**src/rtl/tpx3_lane_align_pkg.sv**
```systemverilog
// Shared Timepix3 8b10b definitions: K28.5 codes, 7-bit comma patterns,
// word-alignment FSM encoding and small saturating-counter helpers.
package tpx3_lane_align_pkg;

   typedef logic [9:0] word10_t;

   // K28.5 in both running disparities; bit 9 is the first bit on the wire
   localparam word10_t K28_5_RDN = 10'b0011111010;
   localparam word10_t K28_5_RDP = 10'b1100000101;

   // 7-bit comma sequences that only occur at a symbol boundary
   localparam logic [6:0] COMMA_P7 = 7'b0011111;
   localparam logic [6:0] COMMA_N7 = 7'b1100000;

   // Highest deserialiser slip offset before wrapping to 0
   localparam logic [3:0] SLIP_OFFSET_MAX = 4'd9;

   typedef enum logic [1:0] {
      ST_SEARCH    = 2'd0,
      ST_SLIP_WAIT = 2'd1,
      ST_CONFIRM   = 2'd2,
      ST_LOCKED    = 2'd3
   } align_state_e;

   function automatic logic [15:0] sat_inc16(input logic [15:0] v);
      return (v == 16'hFFFF) ? v : v + 16'd1;
   endfunction

   function automatic logic [7:0] sat_inc8(input logic [7:0] v);
      return (v == 8'hFF) ? v : v + 8'd1;
   endfunction

   function automatic logic [3:0] slip_next(input logic [3:0] v);
      return (v >= SLIP_OFFSET_MAX) ? 4'd0 : v + 4'd1;
   endfunction

endpackage

```
**src/rtl/tpx3_lane_align_if.sv**
```systemverilog
// Lane-side bundle: raw deserialised words in, aligned words and status out.
interface tpx3_lane_align_if;
   import tpx3_lane_align_pkg::*;

   word10_t     DATA_IN;
   logic        DATA_VALID;
   logic        BITSLIP;
   logic        LOCKED;
   word10_t     DATA_OUT;
   logic        DATA_OUT_VALID;
   logic [3:0]  SLIP_CNT;
   logic [15:0] ERR_CNT;
   logic [7:0]  LOSS_CNT;

   // Deserialiser / test side
   modport master (
      output DATA_IN, DATA_VALID,
      input  BITSLIP, LOCKED, DATA_OUT, DATA_OUT_VALID, SLIP_CNT, ERR_CNT, LOSS_CNT
   );

   // Aligner side
   modport slave (
      input  DATA_IN, DATA_VALID,
      output BITSLIP, LOCKED, DATA_OUT, DATA_OUT_VALID, SLIP_CNT, ERR_CNT, LOSS_CNT
   );

endinterface

```
**src/rtl/tpx3_comma_detect.sv**
```systemverilog
// Combinational comma finder over {previous valid word, current word}.
// Offset 0 (current word bits 9:3) is the aligned position; offsets 1..9
// start inside the previous word and indicate a word-boundary slip.
module tpx3_comma_detect
   import tpx3_lane_align_pkg::*;
(
   input  logic [19:0] window_i,
   output logic        aligned_o,
   output logic        misaligned_o
);

   logic hit;

   // Aligned K28.5 wins over any off-boundary comma in the same window
   always_comb begin
      aligned_o    = (window_i[9:0] == K28_5_RDN) || (window_i[9:0] == K28_5_RDP);
      hit          = 1'b0;
      for (int k = 1; k <= 9; k++) begin
         if ((window_i[k+3 +: 7] == COMMA_P7) || (window_i[k+3 +: 7] == COMMA_N7)) begin
            hit = 1'b1;
         end
      end
      misaligned_o = hit && !aligned_o;
   end

endmodule

```
**src/rtl/tpx3_lane_align.sv**
```systemverilog
// Timepix3 DataOut lane word aligner: hunts for K28.5 at the word boundary,
// requests deserialiser bitslips when none is found, confirms lock over a run
// of aligned commas and drops lock after repeated misaligned commas.
module tpx3_lane_align
   import tpx3_lane_align_pkg::*;
#(
   parameter int unsigned SEARCH_WIN = 64,
   parameter int unsigned SLIP_WAIT  = 4,
   parameter int unsigned LOCK_COUNT = 16,
   parameter int unsigned LOSS_COUNT = 4
) (
   input  logic             CLK,
   input  logic             RST_N,
   tpx3_lane_align_if.slave lane
);

   localparam int unsigned WIN_W  = $clog2(SEARCH_WIN + 1);
   localparam int unsigned WAIT_W = $clog2(SLIP_WAIT + 1);
   localparam int unsigned CMA_W  = $clog2(LOCK_COUNT + 1);
   localparam int unsigned LOSS_W = $clog2(LOSS_COUNT + 1);

   // Terminal values: the event that reaches the count happens while the
   // register still holds count-1
   localparam logic [WIN_W-1:0]  WIN_LAST  = WIN_W'(SEARCH_WIN - 1);
   localparam logic [WAIT_W-1:0] WAIT_LAST = WAIT_W'(SLIP_WAIT - 1);
   localparam logic [CMA_W-1:0]  CMA_LAST  = CMA_W'(LOCK_COUNT - 1);
   localparam logic [LOSS_W-1:0] LOSS_LAST = LOSS_W'(LOSS_COUNT - 1);

   align_state_e      state_q, state_d;
   logic [WIN_W-1:0]  win_q, win_d;
   logic [WAIT_W-1:0] wait_q, wait_d;
   logic [CMA_W-1:0]  cma_q, cma_d;
   logic [LOSS_W-1:0] loss_q, loss_d;
   word10_t           prev_q, prev_d;
   logic [3:0]        slip_cnt_q, slip_cnt_d;
   logic [15:0]       err_q, err_d;
   logic [7:0]        loss_cnt_q, loss_cnt_d;
   logic              bitslip_q, bitslip_d;
   word10_t           dout_q, dout_d;
   logic              dvld_q, dvld_d;

   logic              aligned;
   logic              misaligned;

   tpx3_comma_detect u_comma (
      .window_i     ({prev_q, lane.DATA_IN}),
      .aligned_o    (aligned),
      .misaligned_o (misaligned)
   );

   // Next-state and counter updates; invalid words only advance SLIP_WAIT
   always_comb begin
      state_d    = state_q;
      win_d      = win_q;
      wait_d     = wait_q;
      cma_d      = cma_q;
      loss_d     = loss_q;
      slip_cnt_d = slip_cnt_q;
      err_d      = err_q;
      loss_cnt_d = loss_cnt_q;
      bitslip_d  = 1'b0;
      prev_d     = lane.DATA_VALID ? lane.DATA_IN : prev_q;
      dout_d     = lane.DATA_IN;
      dvld_d     = lane.DATA_VALID && (state_q == ST_LOCKED);

      case (state_q)
         ST_SLIP_WAIT: begin
            // Deserialiser output is unsettled after a slip: count cycles, not words
            if (wait_q == WAIT_LAST) begin
               state_d = ST_SEARCH;
               wait_d  = '0;
               win_d   = '0;
            end else begin
               wait_d = wait_q + 1'b1;
            end
         end

         ST_SEARCH: begin
            if (lane.DATA_VALID) begin
               if (aligned) begin
                  cma_d   = CMA_W'(1);
                  state_d = (LOCK_COUNT <= 1) ? ST_LOCKED : ST_CONFIRM;
                  loss_d  = '0;
               end else if (win_q == WIN_LAST) begin
                  bitslip_d  = 1'b1;
                  slip_cnt_d = slip_next(slip_cnt_q);
                  state_d    = ST_SLIP_WAIT;
                  win_d      = '0;
                  wait_d     = '0;
               end else begin
                  win_d = win_q + 1'b1;
               end
            end
         end

         ST_CONFIRM: begin
            if (lane.DATA_VALID) begin
               if (aligned) begin
                  if (cma_q == CMA_LAST) begin
                     state_d = ST_LOCKED;
                     loss_d  = '0;
                  end else begin
                     cma_d = cma_q + 1'b1;
                  end
               end else begin
                  // A single stray word restarts the hunt at the current offset
                  state_d = ST_SEARCH;
                  cma_d   = '0;
                  win_d   = '0;
               end
            end
         end

         ST_LOCKED: begin
            if (lane.DATA_VALID) begin
               if (aligned) begin
                  loss_d = '0;
               end else if (misaligned) begin
                  err_d = sat_inc16(err_q);
                  if (loss_q == LOSS_LAST) begin
                     state_d    = ST_SEARCH;
                     loss_d     = '0;
                     win_d      = '0;
                     cma_d      = '0;
                     loss_cnt_d = sat_inc8(loss_cnt_q);
                  end else begin
                     loss_d = loss_q + 1'b1;
                  end
               end
            end
         end

         default: begin
            state_d = ST_SEARCH;
         end
      endcase
   end

   // State, counters and registered outputs; reset overrides every transition
   always_ff @(posedge CLK) begin
      if (!RST_N) begin
         state_q    <= ST_SEARCH;
         win_q      <= '0;
         wait_q     <= '0;
         cma_q      <= '0;
         loss_q     <= '0;
         prev_q     <= '0;
         slip_cnt_q <= '0;
         err_q      <= '0;
         loss_cnt_q <= '0;
         bitslip_q  <= 1'b0;
         dout_q     <= '0;
         dvld_q     <= 1'b0;
      end else begin
         state_q    <= state_d;
         win_q      <= win_d;
         wait_q     <= wait_d;
         cma_q      <= cma_d;
         loss_q     <= loss_d;
         prev_q     <= prev_d;
         slip_cnt_q <= slip_cnt_d;
         err_q      <= err_d;
         loss_cnt_q <= loss_cnt_d;
         bitslip_q  <= bitslip_d;
         dout_q     <= dout_d;
         dvld_q     <= dvld_d;
      end
   end

   assign lane.BITSLIP        = bitslip_q;
   assign lane.LOCKED         = (state_q == ST_LOCKED);
   assign lane.DATA_OUT       = dout_q;
   assign lane.DATA_OUT_VALID = dvld_q;
   assign lane.SLIP_CNT       = slip_cnt_q;
   assign lane.ERR_CNT        = err_q;
   assign lane.LOSS_CNT       = loss_cnt_q;

endmodule

```
**src/flat_wrapper.sv**
```systemverilog
// flat-port wrapper written by rule: the top's interface ports become plain ports
module tpx3_lane_align_flat import tpx3_lane_align_pkg::*;
#(
   parameter int unsigned SEARCH_WIN = 64,
   parameter int unsigned SLIP_WAIT  = 4,
   parameter int unsigned LOCK_COUNT = 16,
   parameter int unsigned LOSS_COUNT = 4
)
  (CLK, RST_N, lane_DATA_IN, lane_DATA_VALID, lane_BITSLIP, lane_LOCKED, lane_DATA_OUT, lane_DATA_OUT_VALID, lane_SLIP_CNT, lane_ERR_CNT, lane_LOSS_CNT);
  tpx3_lane_align_if lane_i ();
  input  logic CLK;
  input  logic RST_N;
  input wire logic [$bits(lane_i.DATA_IN)-1:0] lane_DATA_IN;
  input wire logic [$bits(lane_i.DATA_VALID)-1:0] lane_DATA_VALID;
  output wire logic [$bits(lane_i.BITSLIP)-1:0] lane_BITSLIP;
  output wire logic [$bits(lane_i.LOCKED)-1:0] lane_LOCKED;
  output wire logic [$bits(lane_i.DATA_OUT)-1:0] lane_DATA_OUT;
  output wire logic [$bits(lane_i.DATA_OUT_VALID)-1:0] lane_DATA_OUT_VALID;
  output wire logic [$bits(lane_i.SLIP_CNT)-1:0] lane_SLIP_CNT;
  output wire logic [$bits(lane_i.ERR_CNT)-1:0] lane_ERR_CNT;
  output wire logic [$bits(lane_i.LOSS_CNT)-1:0] lane_LOSS_CNT;
  assign lane_i.DATA_IN = lane_DATA_IN;
  assign lane_i.DATA_VALID = lane_DATA_VALID;
  assign lane_BITSLIP = lane_i.BITSLIP;
  assign lane_LOCKED = lane_i.LOCKED;
  assign lane_DATA_OUT = lane_i.DATA_OUT;
  assign lane_DATA_OUT_VALID = lane_i.DATA_OUT_VALID;
  assign lane_SLIP_CNT = lane_i.SLIP_CNT;
  assign lane_ERR_CNT = lane_i.ERR_CNT;
  assign lane_LOSS_CNT = lane_i.LOSS_CNT;
  tpx3_lane_align #(.SEARCH_WIN(SEARCH_WIN), .SLIP_WAIT(SLIP_WAIT), .LOCK_COUNT(LOCK_COUNT), .LOSS_COUNT(LOSS_COUNT)) u_core (.CLK(CLK), .RST_N(RST_N), .lane(lane_i));
endmodule
```
**config.mk**
```make
export PLATFORM = ihp-sg13g2
export DESIGN_NAME = tpx3_lane_align_flat
export DESIGN_NICKNAME = d
export VERILOG_FILES = /design/src/rtl/tpx3_lane_align_pkg.sv /design/src/rtl/tpx3_lane_align_if.sv /design/src/rtl/tpx3_comma_detect.sv /design/src/rtl/tpx3_lane_align.sv /design/src/flat_wrapper.sv
export SDC_FILE = /design/constraint.sdc
export NUM_CORES = 1
export LEC_CHECK = 0
export ABC_CLOCK_PERIOD_IN_PS = 1500
export BUFFER_PORTS_ARGS = -buffer_cell sg13g2_buf_2
export CAP_MARGIN = 20
export CORE_MARGIN = 22
export CORE_UTILIZATION = 45
export DETAILED_ROUTE_END_ITERATION = 8
export PLACE_DENSITY = 0.76
export SYNTH_ARGS = -nofsm -noshare
export SYNTH_HDL_FRONTEND = slang
export SYNTH_SLANG_ARGS = --single-unit
```
**constraint.sdc**
```tcl
create_clock -name CLK -period 1.5 [get_ports CLK]
set_input_delay 0.3 -clock CLK [delete_from_list [all_inputs] [get_ports CLK]]
set_output_delay 0.3 -clock CLK [all_outputs]
set_load 0.01 [all_outputs]
```
Yosys cells after proc, flatten, opt, wreduce, memory -nomap -nowiden. Index checks and enable logic that the tools add are counted.

Register bits: 69. Latch bits: 0. Bits in writable memories: 0. ROM bits: 0. Bits of input ports: 13. Output and inout port bits: 41. Logic and storage cells: 156. Memories kept: 0.

Add/subtract/negate cells: 7. Multipliers: 0. Div/mod/pow operators: 0. Order comparisons: 1. Equal/unequal tests: 46. Shift operators: 0. Multiplexer cells: 59. Bitwise gates (word level): 6. Reduce and logical (&&, ||, !) cells: 25.

Operators with widths (number): 7-bit 2-to-1 mux (10); 7-bit by 5-bit equality test with 1-bit output, second input constant (9); 7-bit equality test, second input constant (9); 5-bit 2-to-1 mux (9); 3-bit 2-to-1 mux (13); 7-bit case mux with 4 select lines (1); 9-bit AND reduction (3); 2-bit 2-to-1 mux (11); 16-bit by 1-bit adder with 16-bit output, second input constant (1); 16-bit equality test, second input constant (1); 5-bit case mux with 3 select lines (1); 2-bit by 1-bit inequality test with 1-bit output, second input constant (7); 2-bit inequality test, second input constant (6); 10-bit equality test, second input constant (1); 10-bit by 8-bit equality test with 1-bit output, second input constant (1); 1-bit logical OR (10); 1-bit 2-to-1 mux (10); 3-bit case mux with 3 select lines (1); 8-bit by 1-bit adder with 8-bit output, second input constant (1); 8-bit equality test, second input constant (1); 2-bit case mux with 4 select lines (1); 4-bit AND reduction (2); 8-bit AND reduction (1); 7-bit by 1-bit adder with 7-bit output, second input constant (1); 22 further kinds (33).

Longest topological paths before layout. Gate-level depths: netlist of run 1.

Depth after elaboration: 16. Gate-level depth with buffers: 10.

Modules after synthesis. From an unflattened synthesis of run 1, not the netlist that was laid out.

Cell total of the unflattened synthesis: 466. Area, all modules: 7304.5 µm².

By module, submodules not included: tpx3_lane_align (times used 1, cells each 411, area an instance 6753.0 µm², sequential area each 3429.2 µm²); tpx3_comma_detect (times used 1, cells each 55, area an instance 551.5 µm², sequential area each 0.0 µm²).

Least setup slack after synthesis of run 1. No wires, ideal clock.

Path kind: in2reg. Start: input lane_DATA_IN[7]. End: register u_core.err_q[11] (netlist: u_core.lane.ERR_CNT[11]). Arrival time: 1367 ps. Data required time: 1378 ps. Setup slack: 11 ps. Stages on the path: 9. Buffers on the path: 2. Cell sequence: buf_8 or4_2 nor3_1 nand2_1 and4_1 a21o_1 buf_4 nor4_2 mux2_1.

Cells in the longest elaborated chain, start to end: 13. Elaborated cells on any way between the ends: 28. Those cells by class: eq/ne (10); mux (9); bitwise (1); reduce/logical (8).

Ends and longest elaborated chain: start: declaration (RTL line flat_wrapper.sv:13) `input wire logic [$bits(lane_i.DATA_IN)-1:0] lane_DATA_IN;`; 7-bit by 5-bit equality test with 1-bit output or 7-bit equality test (tied branches) (RTL line tpx3_comma_detect.sv:19) `if ((window_i[k+3 +: 7] == COMMA_P7) || (window_i[k+3 +: 7] == COMMA_N7)) begin`; 1-bit logical OR (RTL line tpx3_comma_detect.sv:19); 1-bit 2-to-1 mux (9 in series) (RTL line tpx3_comma_detect.sv:19); 1-bit logical AND (RTL line tpx3_comma_detect.sv:23) `misaligned_o = hit && !aligned_o;`; 5-bit AND reduction (no line) *; end signal: assignment (RTL line tpx3_lane_align.sv:162) `err_q <= err_d;`; end: declaration (RTL line tpx3_lane_align.sv:36) `logic [15:0] err_q, err_d;`.

Every way passes the cells marked *; elsewhere a longest branch is shown, timed or not. A chain may end at the register's enable or synchronous reset.

Final worst setup path of run 1.
Start: register u_core.prev_q[2]. End: register u_core.cma_q[0].

Cells in the longest elaborated chain, start to end: 12. Elaborated cells on any way between the ends: 31. Those cells by class: eq/ne (15); mux (7); reduce/logical (9).

Ends and longest elaborated chain: start: declaration (RTL line tpx3_lane_align.sv:34) `word10_t prev_q, prev_d;`; start signal: assignment (RTL line tpx3_lane_align.sv:160) `prev_q <= prev_d;`; 7-bit by 5-bit equality test with 1-bit output or 7-bit equality test (tied branches) (RTL line tpx3_comma_detect.sv:19); 1-bit logical OR (RTL line tpx3_comma_detect.sv:19); 1-bit 2-to-1 mux (6 in series) (RTL line tpx3_comma_detect.sv:19); 1-bit 2-to-1 mux * (RTL line tpx3_comma_detect.sv:19); 1-bit logical AND * (RTL line tpx3_comma_detect.sv:23); 2-bit by 1-bit inequality test with 1-bit output (no line) *; 9-bit AND reduction (no line) *; end signal: assignment (RTL line tpx3_lane_align.sv:158) `cma_q <= cma_d;`; end: declaration (RTL line tpx3_lane_align.sv:32) `logic [CMA_W-1:0] cma_q, cma_d;`.

Marks and branches as above.

==> results of run 1 <==
==> cell families after synthesis <==
family / Yosys count
other: 1
buffers and inverters: 56
muxes: 10
AOI/OAI and AO/OA: 98
and+or+nand+nor: 239
xor gates and xnor gates: 2
DFF: 69
==> report_power, final <==
group	total, uW	switching (uW)	internal [uW]
registers	2550	19.5	2530
clock network	1370	541	825
logic	193	114	78.8
==> cells in the final DEF, fill, tap and decap left out, types with 18 or more instances in the layout <==
cell and count:
a21oi_1 47, and2_1 27, buf_1 84, buf_2 65, buf_8 21, dfrbpq_1 61
inv_1 33, nand2_1 57, nand3_1 18, nor2_1 31, o21ai_1 33, tiehi 69
==> state kept, by name (all words and copies together) (netlist names) <==
name and cells:
u_core.wait_q 3, u_core.loss_q 3, u_core.cma_q 5, u_core.lane.LOSS_CNT 8
u_core.lane.DATA_OUT_VALID 1, u_core.lane.DATA_OUT 10, u_core.state_q 2, u_core.win_q 7
u_core.lane.SLIP_CNT 4, u_core.lane.ERR_CNT 16, u_core.prev_q 9, u_core.lane.BITSLIP 1
==> final timing paths <==
kind / startpoint / end / slack (ps) / cells past startpoint
max: u_core.prev_q[2] / u_core.cma_q[0] / 30 / 10
max reg2reg: u_core.prev_q[2] / u_core.cma_q[0] / 30 / 10
min: lane_DATA_IN[4] / u_core.lane.DATA_OUT[4] / 140 / 2
min reg2reg: u_core.win_q[6] / u_core.win_q[6] / 270 / 2
==> layer usage <==
layer / vias to the layer above / part of all wire [%]
Metal5: - / 0.17
Metal3: 135 / 41
Metal1: 2059 / -
Metal2: 1670 / 54
Metal4: 2 / 5.3
==> final cells by class <==
cell class              instances  area (um2)
flip-flops and latches         69        3390
tie cells                      69         501
clock inverters                11        59.9
repair buffers                156        1350
multi-input cells             349        3440
clock buffers                  17         392
inverters                      23         127
fillers                       876        6600
==> through the flow <==
step                      hold WS [ps]  instances  power [uW]  area [um2]  util, %
final                              136        694        4110        9260     58.4
after detailed placement           260        652        2750        8600     54.2
after floorplan                    247        543        2680        7830        -
after global placement             257        652        2740        8600     54.2
after global routing               113        694        4240        9260     58.4
after CTS                          119        681        4120        9100     57.4
==> critical path, stage by stage (launching register included) <==
cell and delay (ps):
dfrbpq_2 230, nor4_2 160, nand4_1 150, o21ai_1 80, buf_2 120, buf_1 70, nor3_1 30, a221oi_1 150
buf_2 130, mux2_1 170, nor2_2 50
==> repair_timing <==
action                     4_1_cts  5_1_grt
hold buffers                     0        0
setup endpoints to repair       19       38
setup buffers                    1       13
resized for setup                5       17
pin swaps                        4       13
gates cloned                     0        0
==> results.toml, run 1 <==
[die]
die_x_um = 172
tap_cells = 0
core_area_um2 = 15900
fp-row-count = 33
boundaryPins = 54
fp.dieH_um = 172
initial_core_util_pct = 46.2
dieArea_um2 = 29500

[route]
firstDrtPassIters = 4
via_per_inst = 5.57
routed-wl-metal4_um = 774
drt_iter0_drc = 310
ant_nets = 0
wl_metal3_um = 5910
wl_um = 14600
avgRoutedWirePerCell_um = 21.0
wl_metal2_um = 7870
vias = 3866
remaining_drc_errors = 0

[global_route]
grt_pass1_wl_um = 23000
grt-busiest-layer = "Metal2"
antenna_found_initial = 0
grt_max_degree = 17
grt_use_metal2_pct = 18.2
grt_use_total_pct = 6.85
metal3_usage_pct = 10.0
grt_overflow = 0
grt_util_metal4_pct = 0.174
grt_pass1_vias = 3780

[timing]
min_period_ps = 1470
worst_slew_pin_slew_ps = 214
finalMaxSlewViolations = 0
tns_ps = 0
period_share_pct = 98.0
worst_slack_ps = 29.4
relSlewSlack_pct = 91.4
fmaxAchievable_mhz = 680
drv_fanout = 1
clock_skew_ps = 5.48
finalSetupViolCount = 0
hold_violations = 0

[run_status]
outcome = "finished, violations left"
failed_checks = "max-fanout violations"

[synthesis]
syn_area_um2 = 7330
ys.flop_type = "dfrbpq_1"
synthTopCellsByArea = "dfrbpq_1, a21oi_1, nand2_1"
synth-compound-area-share_pct = 13.0
yosys-top-cells-count = "dfrbpq_1, nand2_1, a21oi_1, nor2_1, o21ai_1"
netlist.area_leader.share_pct = 46.1
yosys_warnings = 1
syn_area_per_cell_um2 = 15.4
synth.most_common_cell = "dfrbpq_1"
yosysSeqAreaShare_pct = 46.1
synth.distinct_cells = 36
synth_comb_area_leader = "simple AND/OR/NAND/NOR gates"
ys_seq_elements = 69
synth_top_cell_by_area = "dfrbpq_1"
postSynthCellCount = 475
synthMuxAreaShare_pct = 2.47
yosys.area_share.simple_pct = 30.5
synthXorXnorAreaFrac_pct = 0.396

[finish]
areaGrowthSynthToFinish_pct = 26.3
num_antenna_cells = 0
nNetsFinal = 698
drive_gt1_share_pct = 16.6

[critical_path]
end_kind = "register"
critPathRequiredTime_ps = 1710
worstPathArrival_ps = 1680
worstPathMaxFanout = 8
critPathKind = "register to register"
start_kind = "register"

[placement]
place_hpwl_um = 11200
gp_congestion = 0.511
place.port_buffers = 53
dp_worst_setup_slack_ps = -180

[clock_network]
cts_buffer_depth = 2
clkTransAtPathRegs_ps = 30
root_buffer = "buf_4"
cts_sinks = 69
htree_levels = 4
cts_made_buffers = 17
cts_tree = "built"
clk_latency_ps = 330

[power]
ir_drop_v = 0.00559
p_leak_uw = 0.454
power_density_nw_per_um2 = 443

[hold_path]
hp-class = "primary input to register"

[job]
max_cap_viol_count = 0
(Power assumes the default switching activity.)
==> inputs of run 2 (changes only) <==
--- a/config.mk
+++ b/config.mk
@@ -10,6 +10,7 @@
 export CAP_MARGIN = 20
 export CORE_MARGIN = 22
 export CORE_UTILIZATION = 45
+export CTS_BUF_LIST = sg13g2_buf_16
 export DETAILED_ROUTE_END_ITERATION = 8
 export PLACE_DENSITY = 0.76
 export SYNTH_ARGS = -nofsm -noshare
==> results.toml, run 2 (same netlist as run 1, synthesis figures left out) <==
[die]
initial_core_util_pct = 46.2
dieArea_um2 = 29500
tap_cells = 0
die_x_um = 172
fp.dieH_um = 172
fp-row-count = 33
core_area_um2 = 15900
boundaryPins = 54

[clock_network]
htree_levels = 4
cts_sinks = 69
clk_latency_ps = 210
cts_tree = "built"
root_buffer = "buf_16"
cts_buffer_depth = 2
clkTransAtPathRegs_ps = 30
cts_hold_buf = 0
cts_made_buffers = 17

[run_status]
outcome = "finished, violations left"
failed_checks = "max-fanout violations"

[timing]
relSlewSlack_pct = 91.5
worst_slew_pin_slew_ps = 212
finalMaxSlewViolations = 0
hold_violations = 0
finalSetupViolCount = 0
fmaxAchievable_mhz = 668
drv_fanout = 1
period_share_pct = 99.8
worst_slack_ps = 2.91
clock_skew_ps = 4.72
rsz0062_at_grt = "true"
min_period_ps = 1500

[route]
wl_metal3_um = 6030
remaining_drc_errors = 0
avgRoutedWirePerCell_um = 21.7
wl_metal2_um = 8250
wl_um = 15100
via_per_inst = 5.70
routed-wl-metal4_um = 814
drt_iter0_drc = 292
ant_nets = 0
vias = 3972
firstDrtPassIters = 4

[critical_path]
start_kind = "register"
rr_startpoint = "u_core.prev_q[3]"
ff2ff_setup_slack_ps = 3
critPathRequiredTime_ps = 1580
end_kind = "register"
r2r_cells = 10
rr_endpoint = "u_core.cma_q[0]"
critPathKind = "register to register"
worstPathArrival_ps = 1580
worstPathMaxFanout = 6

[finish]
fin_cells = 697
mostFrequentLayoutCells = "buf_1, tiehi, buf_2, dfrbpq_1, nand2_1"
nNetsFinal = 701
largest_reg_flops = 16
final_area_um2 = 9670
num_antenna_cells = 0
final_common_cell = "buf_1"
drive_gt1_share_pct = 16.2
areaGrowthSynthToFinish_pct = 31.9

[power]
p_total_uw = 5070
ir_drop_v = 0.0107
p_leak_uw = 0.443
power_density_nw_per_um2 = 524

[global_route]
grt_max_degree = 17
grt_overflow = 0
grt-busiest-layer = "Metal2"
grt_use_total_pct = 6.96
antenna_found_initial = 0
grt_use_metal2_pct = 18.6
metal3_usage_pct = 10.0
grt_pass1_vias = 3779
grt_util_metal4_pct = 0.285
grt_pass1_wl_um = 23400

[hold_path]
hp-class = "primary input to register"
worstHoldPathCells = 2
hold_end = "u_core.lane.DATA_OUT[4]"
worstHoldStart = "lane_DATA_IN[4]"

[placement]
place_hpwl_um = 11200
gp_congestion = 0.511
dp_worst_setup_slack_ps = -180
place.port_buffers = 53
placed_cells = 652
place_area_um2 = 8600

[job]
max_cap_viol_count = 0
==> run 2: worst max-delay path by stage <==
stage | from | to | slack, ps | depth (start not counted)
after floorplan | lane_DATA_IN[7] | u_core.lane.ERR_CNT[11] | 10 | 9
after global placement | lane_DATA_IN[7] | u_core.lane.ERR_CNT[2] | -140 | 9
after detailed placement | lane_DATA_IN[5] | u_core.lane.ERR_CNT[13] | -180 | 10
after CTS | u_core.prev_q[2] | u_core.lane.ERR_CNT[2] | 5 | 9
after global routing | u_core.prev_q[5] | u_core.cma_q[0] | -100 | 10
final | u_core.prev_q[3] | u_core.cma_q[0] | 3 | 10
==> run 2: per-stage QoR <==
step / util, % / setup TNS, ps / hold slack [ps]
2_1_floorplan: - / 0 / 247
3_3_place_gp: 54.2 / -4170 / 257
3_5_place_dp: 54.2 / -5150 / 260
4_1_cts: 59.8 / 0 / 235
5_1_grt: 61.0 / -1780 / 255
6_report: 61.0 / 0 / 261
==> run 2: power by group <==
group          internal (uW)  switching (uW)  total (uW)
Combinational           78.5             116         194
Sequential              2530            20.2        2550
Clock                   1650             671        2330
Total                   4260             807        5070
==> run 2: metal layers <==
metal / share of wire [%] / up-vias
Metal3: 40 / 160
Metal1: - / 2069
Metal5: 0 / -
Metal4: 5.4 / 0
Metal2: 55 / 1743
==> run 2: layout make-up <==
type	instances	area, um2
fillers	832	6190
clock buffers	17	771
inverters	23	127
tie cells	69	501
repair buffers	159	1370
clock inverters	11	59.9
flip-flops and latches	69	3390
multi-input cells	349	3460
==> run 2: critical path, stage by stage (launching register included) <==
cell and delay (ps):
dfrbpq_2 210, nor4_2 170, nand4_1 180, o21ai_1 80, buf_2 120, buf_1 70
nor3_1 30, a221oi_1 150, buf_2 130, mux2_1 160, nor2_1 60
==> run 2: timing repair <==
item	4_1_cts	5_1_grt
setup buffers	1	16
endpoints found under the hold margin	0	0
pin swaps	3	18
resized for setup	6	15
setup endpoints to repair	20	37
==> inputs of run 3 (changes only) <==
--- a/config.mk
+++ b/config.mk
@@ -15,4 +15,5 @@
 export PLACE_DENSITY = 0.76
 export SYNTH_ARGS = -nofsm -noshare
 export SYNTH_HDL_FRONTEND = slang
+export SYNTH_HIERARCHICAL = 1
 export SYNTH_SLANG_ARGS = --single-unit
==> results.toml, run 3 <==
[job]
max_cap_viol_count = 0

[die]
initial_core_util_pct = 45.9
dieArea_um2 = 29200
die_x_um = 171
tap_cells = 0
fp-row-count = 33
boundaryPins = 54
fp.dieH_um = 171
core_area_um2 = 15700

[power]
swShare_pct = 16.3
seqPwrFrac_pct = 50.1
p_switching_uw = 830
pwr-share-clk_pct = 45.7
power_density_nw_per_um2 = 512
p_leak_uw = 0.424
combPwrFrac_pct = 4.2
p_int_uw = 4270
ir_drop_v = 0.0197

[route]
vias = 4101
ant_nets = 0
avgRoutedWirePerCell_um = 22.8
firstDrtPassIters = 4
remaining_drc_errors = 0
drt_iter0_drc = 230
via_per_inst = 5.89
wl_um = 15900

[critical_path]
worstPathMaxFanout = 6
critPathRequiredTime_ps = 1590
start_kind = "register"
worst-path-buf-inv = 3
critPathSlowestCell = "dfrbpq_2"
end_kind = "register"
path_cells = "inv_2 -> nor4_2 -> a21oi_2 -> nor3_2 -> a221oi_1 -> a21oi_2 -> nand2b_2 -> buf_2 -> nor4_2 -> buf_2 -> a21o_1 -> mux2_1"
critPathTopFamily = "simple AND/OR/NAND/NOR gates"
max_stage_delay_ps = 220
critPathKind = "register to register"
worstPathArrival_ps = 1750

[clock_network]
clk_latency_ps = 210
clkTransAtPathRegs_ps = 20
root_buffer = "buf_16"
cts_tree = "built"
cts_made_buffers = 17
cts_sinks = 69
cts_buffer_depth = 2
htree_levels = 4

[synthesis]
syn_area_um2 = 7230
yosys_warnings = 5
syn_area_per_cell_um2 = 15.7
postSynthCellCount = 462

[finish]
drive_gt1_share_pct = 21.6
num_antenna_cells = 0
utilization_pct = 63.3
mostFrequentLayoutCells = "buf_1, buf_2, tiehi, dfrbpq_1, nand2_1"
final_common_cell = "buf_1"
areaGrowthSynthToFinish_pct = 37.8
nNetsFinal = 700
largest_reg_flops = 16

[run_status]
failed_checks = "max-fanout violations, negative setup slack"
outcome = "finished, violations left"

[global_route]
grt_pass1_vias = 3992
grt_max_degree = 17
antenna_found_initial = 0
grt_overflow = 0
grt_pass1_wl_um = 25200
grt_use_total_pct = 7.52

[placement]
place_hpwl_um = 11600
place.port_buffers = 53
dp_worst_setup_slack_ps = -364
gp_congestion = 0.484

[hold_path]
hp-class = "register to register"

[timing]
hold_violations = 0
fmaxAchievable_mhz = 602
period_share_pct = 111
rsz0062_at_grt = "true"
worst_slew_pin_slew_ps = 352
worst_slack_ps = -160
finalSetupViolCount = 39
relSlewSlack_pct = 86.0
finalMaxSlewViolations = 0
min_period_ps = 1660
drv_fanout = 1
clock_skew_ps = 5.36
[run 3: layer usage]
metal   GRT usage, %  wire (um)  share of wire, %  vias up
Metal5             0          0                 0        -
Metal4         0.173        844               5.3        0
Metal3          10.6       6290                40      163
Metal2          20.6       8720                55     1858
Metal1             -          -                 -     2080
[run 3: timing repair]
item | in CTS | in global routing
setup endpoints to repair | 42 | 49
pin swaps | 16 | 21
hold buffers | 0 | 0
setup buffers | 5 | 6
resized for setup | 31 | 22
[run 3: worst reg2reg max path, delay by kind of cell, from the launching register on]
family          cells  stage delay [ps]
mux                 1              170
buf+inv             3              300
compound gates      4              410
flops               1              220
simple gates        4              440
[run 3: path summary, 6_finish.rpt]
kind / from / to / slack [ps] / cells after the start
worst max register to register: u_core/prev_q[1] / u_core/cma_q[0] / -160 / 12
worst max-delay path: u_core/prev_q[1] / u_core/cma_q[0] / -160 / 12
worst min-delay path: u_core/win_q[6] / u_core/win_q[6] / 280 / 2
worst min register to register: u_core/win_q[6] / u_core/win_q[6] / 280 / 2
[run 3: metrics by stage]
stage	TNS, ps	power, uW	hold slack (ps)	instance area, um2	std cells
floorplan	-876	2670	249	7780	530
global placement	-10040	2760	260	8800	660
detailed placement	-13020	2760	272	8800	660
CTS	-2560	5120	279	9810	692
global route	-7330	5240	293	9960	696
finish	-3580	5100	277	9960	696
[run 3: final cells by class]
type / instances / area (um2)
inverter: 29 / 161
clock buffer: 17 / 771
tie: 69 / 501
sequential: 69 / 3390
fill: 792 / 5780
clock inverter: 11 / 59.9
multi-input combinational: 342 / 3740
timing repair buffer: 159 / 1330
[run 3: power groups by stage]
stage,Sequential [uW],Combinational (uW),Clock [uW]
floorplan,2570,100,0
global placement,2570,187,0
detailed placement,2570,192,0
CTS,2560,199,2360
global route,2560,239,2440
finish,2560,213,2330
